## src/rtl/fifo_burst_reader_pkg.sv

```systemverilog
// fifo_burst_reader_pkg: shared FSM encoding and defaults
// for the FIFO burst reader slice.
package fifo_burst_reader_pkg;

  typedef enum logic [1:0] {
    IDLE  = 2'd0,
    RUN   = 2'd1,
    FLUSH = 2'd2
  } state_t;

  localparam int DEF_DATA_W  = 8;
  localparam int BURST_CNT_W = 16;

endpackage

```

## src/rtl/fifo_burst_reader_if.sv

```systemverilog
// fifo_burst_reader_if: valid/ready stream with a last tag.
// master drives out_data/out_valid/out_last, slave drives out_ready.
interface fifo_burst_reader_if #(
  parameter int DATA_W = 8
);

  logic [DATA_W-1:0] out_data;
  logic              out_valid;
  logic              out_ready;
  logic              out_last;

  modport master (
    output out_data,
    output out_valid,
    output out_last,
    input  out_ready
  );

  modport slave (
    input  out_data,
    input  out_valid,
    input  out_last,
    output out_ready
  );

endinterface

```

## src/rtl/fifo_burst_reader_skid_buf.sv

```systemverilog
// fifo_burst_reader_skid_buf: 2-entry in-order buffer.
// Ports: push/din write the tail, pop drops head, occ = entries.
module fifo_burst_reader_skid_buf #(
  parameter int W = 9
) (
  input  logic         clk,
  input  logic         rst,
  input  logic         push,
  input  logic [W-1:0] din,
  input  logic         pop,
  output logic [W-1:0] head,
  output logic [1:0]   occ
);

  logic [W-1:0] ent0_q;
  logic [W-1:0] ent1_q;
  logic [1:0]   occ_q;

  always_ff @(posedge clk or negedge rst) begin
    if (!rst) begin
      ent0_q <= '0;
      ent1_q <= '0;
      occ_q  <= 2'd0;
    end else begin
      unique case (1'b1)
        push && !pop: begin
          if (occ_q == 2'd0) ent0_q <= din;
          else               ent1_q <= din;
          occ_q <= occ_q + 2'd1;
        end
        !push && pop: begin
          ent0_q <= ent1_q;
          occ_q  <= occ_q - 2'd1;
        end
        push && pop: begin
          if (occ_q == 2'd2) begin
            ent0_q <= ent1_q;
            ent1_q <= din;
          end else begin
            ent0_q <= din;
          end
        end
        default: ;
      endcase
    end
  end

  assign head = ent0_q;
  assign occ  = occ_q;

  a_no_overflow: assert property (
    @(posedge clk) disable iff (!rst)
    !(push && !pop && occ_q == 2'd2)
  );

  a_no_underflow: assert property (
    @(posedge clk) disable iff (!rst)
    !(pop && occ_q == 2'd0)
  );

endmodule

```

## src/rtl/fifo_burst_reader.sv

```systemverilog
// fifo_burst_reader: drains a FIFO (re/empty/half/data) and re-presents
// the words on strm as BURST_LEN-word bursts; busy, burst_cnt status.
module fifo_burst_reader
  import fifo_burst_reader_pkg::*;
#(
  parameter int DATA_W        = DEF_DATA_W,
  parameter int BURST_LEN     = 4,
  parameter bit START_ON_HALF = 1'b0
) (
  input  logic                   clk,
  input  logic                   rst,
  input  logic                   en,
  input  logic                   fifo_empty,
  input  logic                   fifo_half,
  input  logic [DATA_W-1:0]      fifo_data,
  output logic                   fifo_re,
  fifo_burst_reader_if.master    strm,
  output logic                   busy,
  output logic [BURST_CNT_W-1:0] burst_cnt
);

  localparam int CW = $clog2(BURST_LEN + 1);
  localparam logic [CW:0]   BL_W   = (CW+1)'(BURST_LEN);
  localparam logic [CW-1:0] LAST_I = CW'(BURST_LEN - 1);

  state_t state_q, state_d;
  logic [CW-1:0] issued_q, issued_d;
  logic          re_q, re_d;
  logic [BURST_CNT_W-1:0] bcnt_q;

  logic [1:0]        occ;
  logic [DATA_W:0]   head;
  logic              pop;
  logic              start;
  logic              room;
  logic [2:0]        lvl;
  logic              push_last;

  // The registered strobe is masked by empty so a request that
  // outlived the last FIFO word never reaches the FIFO; issued
  // counts completed reads only.
  assign fifo_re   = re_q & ~fifo_empty;
  assign pop       = strm.out_valid & strm.out_ready;
  assign start     = START_ON_HALF ? fifo_half : ~fifo_empty;
  assign lvl       = 3'(occ) + 3'(re_q) - 3'(pop);
  assign room      = lvl <= 3'd1;
  assign push_last = issued_q == LAST_I;

  always_ff @(posedge clk or negedge rst) begin
    if (!rst) begin
      state_q  <= IDLE;
      issued_q <= '0;
      re_q     <= 1'b0;
      bcnt_q   <= '0;
    end else begin
      state_q  <= state_d;
      issued_q <= issued_d;
      re_q     <= re_d;
      if (state_q == FLUSH && pop && strm.out_last)
        bcnt_q <= bcnt_q + 1'b1;
    end
  end

  always_comb begin
    state_d  = state_q;
    issued_d = issued_q;
    re_d     = 1'b0;
    unique case (state_q)
      IDLE: begin
        if (en && start) begin
          state_d  = RUN;
          issued_d = '0;
        end
      end
      RUN: begin
        re_d = ~fifo_empty && room &&
               ((CW+1)'(issued_q) + (CW+1)'(re_q) < BL_W);
        if (fifo_re) begin
          issued_d = issued_q + 1'b1;
          if (push_last) state_d = FLUSH;
        end
      end
      FLUSH: begin
        if (pop && strm.out_last) state_d = IDLE;
      end
      default: state_d = IDLE;
    endcase
  end

  fifo_burst_reader_skid_buf #(
    .W (DATA_W + 1)
  ) u_skid (
    .clk  (clk),
    .rst  (rst),
    .push (fifo_re),
    .din  ({push_last, fifo_data}),
    .pop  (pop),
    .head (head),
    .occ  (occ)
  );

  assign strm.out_data  = head[DATA_W-1:0];
  assign strm.out_last  = head[DATA_W];
  assign strm.out_valid = occ != 2'd0;
  assign busy           = state_q != IDLE;
  assign burst_cnt      = bcnt_q;

  a_re_not_empty: assert property (
    @(posedge clk) disable iff (!rst)
    !(fifo_re && fifo_empty)
  );

endmodule

```

## src/flat_wrapper.sv

```systemverilog
// flat-port wrapper written by rule: the top's interface ports become plain ports
module fifo_burst_reader_flat import fifo_burst_reader_pkg::*;
#(
  parameter int DATA_W        = DEF_DATA_W,
  parameter int BURST_LEN     = 4,
  parameter bit START_ON_HALF = 1'b0
)
  (clk, rst, en, fifo_empty, fifo_half, fifo_data, fifo_re, busy, burst_cnt, strm_out_data, strm_out_valid, strm_out_last, strm_out_ready);
  fifo_burst_reader_if #(.DATA_W(DATA_W)) strm_i ();
  input  logic clk;
  input  logic rst;
  input  logic en;
  input  logic fifo_empty;
  input  logic fifo_half;
  input  logic [DATA_W-1:0] fifo_data;
  output logic fifo_re;
  output logic busy;
  output logic [BURST_CNT_W-1:0] burst_cnt;
  output wire logic [$bits(strm_i.out_data)-1:0] strm_out_data;
  output wire logic [$bits(strm_i.out_valid)-1:0] strm_out_valid;
  output wire logic [$bits(strm_i.out_last)-1:0] strm_out_last;
  input wire logic [$bits(strm_i.out_ready)-1:0] strm_out_ready;
  assign strm_out_data = strm_i.out_data;
  assign strm_out_valid = strm_i.out_valid;
  assign strm_out_last = strm_i.out_last;
  assign strm_i.out_ready = strm_out_ready;
  fifo_burst_reader #(.DATA_W(DATA_W), .BURST_LEN(BURST_LEN), .START_ON_HALF(START_ON_HALF)) u_core (.clk(clk), .rst(rst), .en(en), .fifo_empty(fifo_empty), .fifo_half(fifo_half), .fifo_data(fifo_data), .fifo_re(fifo_re), .strm(strm_i), .busy(busy), .burst_cnt(burst_cnt));
endmodule
```

## config.mk

```make
export PLATFORM = asap7
export DESIGN_NAME = fifo_burst_reader_flat
export DESIGN_NICKNAME = d
export VERILOG_FILES = /design/src/rtl/fifo_burst_reader_pkg.sv /design/src/rtl/fifo_burst_reader_if.sv /design/src/rtl/fifo_burst_reader_skid_buf.sv /design/src/rtl/fifo_burst_reader.sv /design/src/flat_wrapper.sv
export SDC_FILE = /design/constraint.sdc
export NUM_CORES = 1
export LEC_CHECK = 0
export ABC_AREA = 1
export BUFFER_PORTS_ARGS = -buffer_cell BUFx2_ASAP7_75t_R
export CAP_MARGIN = 20
export CORE_MARGIN = 2.5
export CORE_UTILIZATION = 48
export CORNER = BC
export CTS_CLUSTER_DIAMETER = 5
export DETAILED_ROUTE_END_ITERATION = 10
export GPL_ROUTABILITY_DRIVEN = 1
export PLACE_DENSITY = 0.71
export SKIP_CTS_REPAIR_TIMING = 1
export SYNTH_ARGS = -nofsm -noshare
export SYNTH_HDL_FRONTEND = slang
export SYNTH_SLANG_ARGS = --single-unit
```

## constraint.sdc

```tcl
# times in ps, capacitances in fF
create_clock -name clk -period 320 [get_ports clk]
set_clock_uncertainty 15 [all_clocks]
set_input_delay 32 -clock clk [delete_from_list [all_inputs] [get_ports clk]]
set_output_delay 32 -clock clk [all_outputs]
set_load 2 [all_outputs]
```

==> flow_summary.toml, run 1 <==
[outcome]
run_status = "finished with violations"
violations = "hold timing"

[hold_path]
type_of_the_worst_min_delay_path = "in2async"

[synth]
synth_top_area_share_pct = 43.49
ys_seq_area_share_pct = 43.49
postSynthRegisterBits = 42
yosys_warnings = 1
yosysTopAreaCell = "DFFASRHQNx1_ASAP7_75t_R"
synthesis.area_per_instance_um2 = 0.1376
synth_area_um2 = 36.61
post_synth_num_cell_types = 26
syn_inst = 266
yosys-top-cells-area = "DFFASRHQNx1_ASAP7_75t_R (43%), NAND2x1_ASAP7_75t_R (9.1%), INVx1_ASAP7_75t_R (6.7%)"

[detailed_routing]
detail_route.vias_per_cell = 5.339
wl_um = 605
m4_wirelength_um = 47
drt_pre_antenna_iters = 4
detail_route.drc_violations = 0
m2Wirelength_um = 244
vias = 2237
route.detailed.wl_per_inst_um = 1.444
dr.first_iter.drc_count = 30
postRouteAntennaNets = 0
wl_m3_um = 288

[sta]
final.min_clock_period_ps = 233.0
setup_viol = 0
clock.fmax_mhz = 4292
hold_viol = 13
fin_crit_sh_pct = 72.82
final.hold.worst_slack_ps = -2.560
fin_tns_setup_ps = 0
max-slew-margin-rel_pct = 54.53
tightestPinTransition_ps = 145.5
grt_setup_unrepaired = "no"
final-max-slew-violation-count = 0

[die]
die_area_um2 = 188.6
row_count = 31
num_io_pins = 42
core_area_um2 = 72.77
starting_density_of_the_core_pct = 50.31
die_w_um = 13.73
die_h_um = 13.73

[place]
hpwl_um = 471.4
routabilityCongestion = 0.5208
port_buffers = 40

[layout]
antenna-diode-count = 0
mostFrequentLayoutCells = "INVx1_ASAP7_75t_R (56), BUFx2_ASAP7_75t_R (54), DFFASRHQNx1_ASAP7_75t_R (42), TIEHIx1_ASAP7_75t_R (42), NAND2x1_ASAP7_75t_R (38)"
multiInputGateArea_um2 = 16.65
final_layout_size_suffix_gt1_share_pct = 31.09
sequential_cell_area_um2 = 15.92
area_growth_pct = 18.64
most_common_cell_after_layout_fill_and_taps_aside = "INVx1_ASAP7_75t_R"
fin_nets = 370
num-fill-cells = 427

[cts]
clkSinkCount = 42
htree_levels = 2
cts_tree = "built"
clk_latency_ps = 40
cts.clk_slew.worst_paths_ps = 30
numCtsBuffers = 5
cts.path.max_buffers = 2
clockRootBuffer = "BUFx2_ASAP7_75t_R"

[setup_path]
cp_data_arrival_time_ps = 245
critPathLaunchType = "flip-flop"
cp_max_fo = 18
path_cells = "AOI21x1 -> AO21x1 -> OA21x2 -> AOI21x1"
critical_path.most_common_cell = "AOI21x1_ASAP7_75t_R"
critPathSlowestCell = "DFFASRHQNx1_ASAP7_75t_R"
required_ps = 332
worst-path-buf-inv = 0
path_delay_family = "compound AO/OA/AOI/OAI gates"
timing.critical_path.slowest_cell_delay_ps = 65
timing.critical_path.to_type = "flip-flop"
timing_worst_setup_path_type = "reg2reg"

[global_routing]
globalRouteTotalUtil_pct = 4.019
vias_in_the_first_global_route = 2142
grt_first_pass_wirelength_um = 1020
pin_count_of_the_biggest_net_entering_global_routing = 43
gr-total-overflow = 0

[power_and_ir_drop]
intPower_mw = 0.5089
sw_frac_of_total_pct = 39.42
seq_power_share_pct = 36.2
comb_power_share_pct = 48.1
share_clk_of_total_power_pct = 15.7
vdd_drop_max_v = 0.004799
net-switching-power_mw = 0.3311
p_per_area_nw_per_um2 = 19340
p_leak_nw = 22.15

[job]
timing.max_cap.violations = 0
[synthesized netlist by cell type, drive strengths merged]
| master | instances |
|---|---|
| AO21 | 4 |
| NOR3 | 2 |
| AOI211 | 1 |
| OA21 | 22 |
| OA211 | 2 |
| AOI22 | 1 |
| AND3 | 3 |
| TIEHI | 1 |
| AOI21 | 16 |
| NAND2 | 40 |
| NOR2 | 33 |
| AND2 | 7 |
| NAND3 | 1 |
| INV | 61 |
| AND4 | 2 |
| BUF | 7 |
| OAI21 | 5 |
| DFFASRHQN | 42 |
| AO32 | 1 |
| OAI22 | 1 |
| XOR2 | 14 |
[final timing paths]
kind / depth (start not counted) / endpoint / slack, ps / start
setup / recovery: 4 / u_core.u_skid.head[5] / 87 / u_core.u_skid.occ[0]
max in group asynchronous: 1 / u_core.u_skid.occ[1] / 259 / rst
setup reg to reg: 4 / u_core.u_skid.head[5] / 87 / u_core.u_skid.occ[0]
hold reg to reg: 1 / u_core.burst_cnt[1] / 29 / u_core.burst_cnt[1]
min in group clk: 3 / u_core.u_skid.occ[1] / 6 / fifo_empty
hold / removal: 1 / u_core.burst_cnt[13] / -3 / rst
[cell type report]
class / instances / area share (%)
repair buffers: 49 / 8.224
clock inverters: 1 / 0.1678
inverters: 61 / 6.311
flip-flops and latches: 42 / 36.66
tie cells: 42 / 4.230
multi-input cells: 155 / 38.34
well taps: 62 / 4.162
clock buffers: 7 / 1.913
[metal layers]
| layer | part of all wire, % | vias to the layer above | global-route usage, % |
|---|---|---|---|
| M4 | 7.8 | 27 | 1.856 |
| M7 | 0 | - | 0 |
| M2 | 40 | 1211 | 8.697 |
| M5 | 4.1 | 0 | 1.386 |
| M6 | 0 | 0 | 0 |
| M1 | - | 928 | - |
| M3 | 48 | 71 | 7.695 |
[per-stage QoR]
stage          power [mW]  utilization [%]  worst slack [ps]  instances  cell area (µm²)
6_report           0.8400            59.69             86.99        419            43.43
4_1_cts            0.8469            58.79             86.75        410            42.78
2_1_floorplan      0.6900                -             128.2        307            38.40
5_1_grt            0.8780            59.69             77.42        419            43.43
3_5_place_dp       0.7166            57.54             92.31        402            41.87
3_3_place_gp       0.7125            57.54             93.79        402            41.87
[worst register-to-register path, stage by stage, from the launching register on]
cell and delay (ps):
DFFASRHQNx1_ASAP7_75t_R 65, AOI21x1_ASAP7_75t_R 34, AO21x1_ASAP7_75t_R 63, OA21x2_ASAP7_75t_R 35, AOI21x1_ASAP7_75t_R 8
[kinds of logic after synthesis]
kind of cell / count (synthesis) / synth area share [%]
AOI/OAI and AO/OA: 53 / 16.01
buffers and inverters: 68 / 10.91
xor gates and xnor gates: 14 / 6.292
and+or+nand+nor: 88 / 23.18
DFF: 42 / 43.49
other: 1 / 0.1195
[sequential cells by signal (all words and copies together), names as in the netlist]
| name | count |
|---|---|
| u_core.state_q | 2 |
| u_core.burst_cnt | 16 |
| u_core.u_skid.occ | 2 |
| u_core.u_skid.ent1_q | 9 |
| u_core.issued_q | 3 |
| u_core.re_q | 1 |
| u_core.u_skid.head | 9 |
[power by group through the flow]
stage	Sequential [mW]	Clock, mW	Combinational [mW]
after floorplan	0.302	0	0.388
after detailed placement	0.311	0	0.406
after global routing	0.308	0.140	0.430
after CTS	0.305	0.134	0.408
final	0.304	0.132	0.404
after global placement	0.309	0	0.403
Power figures use the tool's default switching activity.
==> run 2: changes to the inputs <==
--- a/config.mk
+++ b/config.mk
@@ -14,7 +14,7 @@
 export CTS_CLUSTER_DIAMETER = 5
 export DETAILED_ROUTE_END_ITERATION = 10
 export GPL_ROUTABILITY_DRIVEN = 1
-export PLACE_DENSITY = 0.71
+export PLACE_DENSITY = 0.74
 export SKIP_CTS_REPAIR_TIMING = 1
 export SYNTH_ARGS = -nofsm -noshare
 export SYNTH_HDL_FRONTEND = slang
==> constraint.sdc (replaced) <==
# times in ps, capacitances in fF
create_clock -name clk -period 200 [get_ports clk]
set_clock_uncertainty 15 [all_clocks]
set_input_delay 20 -clock clk [delete_from_list [all_inputs] [get_ports clk]]
set_output_delay 20 -clock clk [all_outputs]
set_load 2 [all_outputs]
==> flow_summary.toml, run 2 (same netlist as run 1, synthesis figures left out) <==
[outcome]
run_status = "finished with violations"
violations = "hold timing"

[detailed_routing]
postRouteAntennaNets = 0
dr.first_iter.drc_count = 43
wl_um = 628
vias = 2339
drt_pre_antenna_iters = 2
detail_route.drc_violations = 0
route.detailed.wl_per_inst_um = 1.421
detail_route.vias_per_cell = 5.292

[layout]
antenna-diode-count = 0
fin_nets = 393
area_growth_pct = 24.02
most_common_cell_after_layout_fill_and_taps_aside = "BUFx2_ASAP7_75t_R"
mostFrequentLayoutCells = "BUFx2_ASAP7_75t_R (65), INVx1_ASAP7_75t_R (55), DFFASRHQNx1_ASAP7_75t_R (42), TIEHIx1_ASAP7_75t_R (42), NAND2x1_ASAP7_75t_R (38)"
postLayoutCellArea_um2 = 45.40
final_layout_size_suffix_gt1_share_pct = 35.53
num-fill-cells = 422
largest_register_ff_count = 16

[setup_path]
cp_max_fo = 7
worstReg2RegEnd = "u_core.burst_cnt[12]"
path_cells = "AOI21x1 -> NAND3x2 -> NOR2x2 -> NAND2x1 -> XOR2x1"
critPathSlowestCell = "DFFASRHQNx1_ASAP7_75t_R"
critPathLaunchType = "flip-flop"
reg2reg_from = "u_core.u_skid.occ[0]"
cp_data_arrival_time_ps = 205
timing_worst_setup_path_type = "reg2reg"
worst-path-buf-inv = 0
path_delay_family = "simple AND/OR/NAND/NOR gates"
timing.critical_path.to_type = "flip-flop"
required_ps = 211
timing.reg2reg.worst_path_depth = 5
timing.critical_path.slowest_cell_delay_ps = 53
reg2reg_slack_ps = 6

[cts]
cts_tree = "built"
clkSinkCount = 42
cts.clk_slew.worst_paths_ps = 28
clockRootBuffer = "BUFx2_ASAP7_75t_R"
numCtsBuffers = 5
clk_latency_ps = 40
cts.path.max_buffers = 2
htree_levels = 2

[die]
die_area_um2 = 188.6
die_w_um = 13.73
starting_density_of_the_core_pct = 50.31
row_count = 31
num_io_pins = 42
core_area_um2 = 72.77
die_h_um = 13.73

[sta]
final.min_clock_period_ps = 194.3
fin_crit_sh_pct = 97.14
fin_ws_ps = 5.721
grt_setup_unrepaired = "no"
hold_viol = 10
final-max-slew-violation-count = 0
max-slew-margin-rel_pct = 55.58
clock.fmax_mhz = 5147
fin_tns_setup_ps = 0
tightestPinTransition_ps = 142.2
final.hold.worst_slack_ps = -6.887
setup_viol = 0

[global_routing]
pin_count_of_the_biggest_net_entering_global_routing = 43
gr-total-overflow = 0
globalRouteTotalUtil_pct = 4.030
grt_first_pass_wirelength_um = 1022
vias_in_the_first_global_route = 2129

[power_and_ir_drop]
design_power_total_mw = 1.392
p_per_area_nw_per_um2 = 30660
p_leak_nw = 23.86
vdd_drop_max_v = 0.009139

[hold_path]
type_of_the_worst_min_delay_path = "in2async"

[place]
port_buffers = 40
placement.cell_area_um2 = 42.63
dpl_worst_slack_ps = 6.057
routabilityCongestion = 0.5556
hpwl_um = 477.1

[job]
timing.max_cap.violations = 0
==> run 2: cell types whose count changed in the layout (fill, tap and decap cells not counted), sizes merged <==
| cell | delta |
|---|---|
| BUF | +24 |
| INV | -1 |
==> run 2: area by class of cell <==
| class | count | area [µm²] | share of cell area [%] |
|---|---|---|---|
| clock buffer | 8 | 0.8894 | 1.959 |
| tie | 42 | 1.837 | 4.046 |
| multi-input combinational | 155 | 16.65 | 36.67 |
| timing repair buffer | 72 | 5.540 | 12.20 |
| sequential | 42 | 15.92 | 35.07 |
| inverter | 61 | 2.756 | 6.069 |
| tap | 62 | 1.808 | 3.982 |
==> run 2: per-stage QoR <==
stage	utilization (%)	instances	hold WS (ps)
2_1_floorplan	-	307	-11.90
3_3_place_gp	58.59	410	27.51
3_5_place_dp	58.59	410	27.73
4_1_cts	59.81	418	-15.17
5_1_grt	62.39	442	-2.527
6_report	62.39	442	-6.887
==> run 2: how the worst max path moves through the flow <==
stage	from	to	slack (ps)	depth (start not counted)
after global routing	u_core.u_skid.occ[0]	u_core.burst_cnt[12]	0.7	5
after detailed placement	u_core.u_skid.occ[0]	u_core.u_skid.ent1_q[1]	6	5
after global placement	u_core.u_skid.occ[0]	u_core.u_skid.ent1_q[0]	8	5
final	u_core.u_skid.occ[0]	u_core.burst_cnt[12]	6	5
after CTS	u_core.u_skid.occ[0]	u_core.u_skid.ent1_q[0]	0.9	5
after floorplan	u_core.state_q[1]	u_core.issued_q[0]	8	7
==> run 2: where the power goes <==
group / switching, mW / internal [mW]
Sequential: 0.0498 / 0.426
Combinational: 0.388 / 0.326
Clock: 0.101 / 0.101
==> run 2: routing by layer <==
metal | wire [µm] | GRT usage, % | vias to the layer above
M5 | 19 | 1.050 | 0
M7 | 0 | 0 | -
M2 | 243 | 8.705 | 1235
M6 | 0 | 0 | 0
M3 | 310 | 7.867 | 99
M1 | - | - | 975
M4 | 55 | 2.021 | 30
==> run 3: changes to the inputs <==
--- a/config.mk
+++ b/config.mk
@@ -9,12 +9,12 @@
 export BUFFER_PORTS_ARGS = -buffer_cell BUFx2_ASAP7_75t_R
 export CAP_MARGIN = 20
 export CORE_MARGIN = 2.5
-export CORE_UTILIZATION = 48
+export CORE_UTILIZATION = 52
 export CORNER = BC
 export CTS_CLUSTER_DIAMETER = 5
 export DETAILED_ROUTE_END_ITERATION = 10
 export GPL_ROUTABILITY_DRIVEN = 1
-export PLACE_DENSITY = 0.74
+export PLACE_DENSITY = 0.79
 export SKIP_CTS_REPAIR_TIMING = 1
 export SYNTH_ARGS = -nofsm -noshare
 export SYNTH_HDL_FRONTEND = slang
==> flow_summary.toml, run 3 (same netlist as run 1, synthesis figures left out) <==
[outcome]
run_status = "finished, final reports clean"

[die]
row_count = 30
die_w_um = 13.39
starting_density_of_the_core_pct = 54.35
core_area_um2 = 67.36
die_area_um2 = 179.3
die_h_um = 13.39
num_io_pins = 42

[setup_path]
timing.critical_path.to_type = "flip-flop"
worstReg2RegEnd = "u_core.u_skid.ent1_q[2]"
cp_max_fo = 18
required_ps = 212
critPathLaunchType = "flip-flop"
reg2reg_from = "u_core.u_skid.occ[0]"
timing_worst_setup_path_type = "reg2reg"
reg2reg_slack_ps = 6
cp_data_arrival_time_ps = 206
timing.reg2reg.worst_path_depth = 5

[place]
placed_cells = 409
port_buffers = 40
hpwl_um = 476
routabilityCongestion = 0.5394

[detailed_routing]
wl_m3_um = 306
vias = 2418
m4_wirelength_um = 42
detail_route.vias_per_cell = 5.483
detail_route.drc_violations = 0
route.detailed.wl_per_inst_um = 1.431
postRouteAntennaNets = 0
dr.first_iter.drc_count = 50
m2Wirelength_um = 242
wl_um = 631
drt_pre_antenna_iters = 3

[cts]
clk_latency_ps = 40
clockRootBuffer = "BUFx2_ASAP7_75t_R"
htree_levels = 2
cts_tree = "built"
cts.clk_slew.worst_paths_ps = 28
cts.path.max_buffers = 2
numCtsBuffers = 5
clkSinkCount = 42

[sta]
tightestPinTransition_ps = 132.9
max-slew-margin-rel_pct = 58.47
final-max-slew-violation-count = 0
hold_viol = 0
setup_viol = 0
grt_setup_unrepaired = "no"
fin_tns_setup_ps = 0
fin_crit_sh_pct = 97.11
clock.fmax_mhz = 5149
final.min_clock_period_ps = 194.2

[power_and_ir_drop]
p_leak_nw = 23.85
vdd_drop_max_v = 0.007738
p_per_area_nw_per_um2 = 30310
design_power_total_mw = 1.373

[layout]
area_growth_pct = 23.74
most_common_cell_after_layout_fill_and_taps_aside = "BUFx2_ASAP7_75t_R"
fin_nets = 394
post_layout_nonfiller_instances = 441
antenna-diode-count = 0
mostFrequentLayoutCells = "BUFx2_ASAP7_75t_R (67), INVx1_ASAP7_75t_R (56), DFFASRHQNx1_ASAP7_75t_R (42), TIEHIx1_ASAP7_75t_R (42), NAND2x1_ASAP7_75t_R (38)"
largest_register_ff_count = 16
final_layout_size_suffix_gt1_share_pct = 35.43

[global_routing]
globalRouteTotalUtil_pct = 4.336
grt_util_m2_pct = 9.528
vias_in_the_first_global_route = 2124
grt_util_m4_pct = 1.436
gr-total-overflow = 0
pin_count_of_the_biggest_net_entering_global_routing = 43
grt-busiest-layer = "M2"
globalRoutem3Util_pct = 8.272
grt_first_pass_wirelength_um = 1021

[hold_path]
hold_path_startpoint = "en"
holdPathEnd = "u_core.issued_q[1]"
type_of_the_worst_min_delay_path = "in2reg"
min_delay_path_depth = 5

[job]
timing.max_cap.violations = 0
## run 3: per-stage QoR
step | util [%] | hold slack (ps) | area [µm²] | setup slack [ps]
finish | 67.25 | 0.2865 | 45.30 | 5.786
global route | 67.25 | 0.1224 | 45.30 | 0.9400
CTS | 64.59 | -15.38 | 43.51 | 5.780
detailed placement | 63.33 | 27.92 | 42.66 | 10.51
global placement | 63.33 | 27.75 | 42.66 | 12.14
floorplan | - | -11.90 | 38.40 | 8.194
## run 3: worst max path at each step
stage / from / end / slack, ps / cells after the start
floorplan: u_core.state_q[1] / u_core.issued_q[0] / 8 / 7
global placement: u_core.u_skid.occ[0] / u_core.u_skid.ent1_q[2] / 12 / 5
detailed placement: u_core.state_q[0] / u_core.burst_cnt[14] / 11 / 6
CTS: u_core.state_q[0] / u_core.burst_cnt[14] / 6 / 6
global route: u_core.u_skid.occ[0] / u_core.u_skid.ent1_q[2] / 0.9 / 5
finish: u_core.u_skid.occ[0] / u_core.u_skid.ent1_q[2] / 6 / 5
## run 3: layout make-up
cell class / count / area [µm²]
Timing Repair Buffer: 73 / 5.555
Sequential cell: 42 / 15.92
Fill cell: 366 / 22.06
Clock buffer: 8 / 0.8456
Tap cell: 60 / 1.750
Tie cell: 42 / 1.837
Inverter: 61 / 2.741
Multi-Input combinational cell: 155 / 16.65
## run 3: per-layer routing
metal	vias to the layer above	part of all wire (%)
M1	975	-
M2	1316	38
M3	94	48
M4	33	6.7
M5	0	6.2
M6	0	0
M7	-	0
## run 3: where the power goes
| part | total, mW | switching [mW] | internal [mW] |
|---|---|---|---|
| combinational | 0.697 | 0.382 | 0.315 |
| sequential | 0.479 | 0.0528 | 0.426 |
| clock | 0.197 | 0.101 | 0.0964 |
| total | 1.37 | 0.536 | 0.837 |
## run 3: worst max-delay path, stage by stage (launching register included)
cell and delay, ps:
DFFASRHQNx1_ASAP7_75t_R 54, BUFx3_ASAP7_75t_R 19, NAND2x2_ASAP7_75t_R 7, OA211x2_ASAP7_75t_R 51, NAND2x1_ASAP7_75t_R 15, OA21x2_ASAP7_75t_R 17
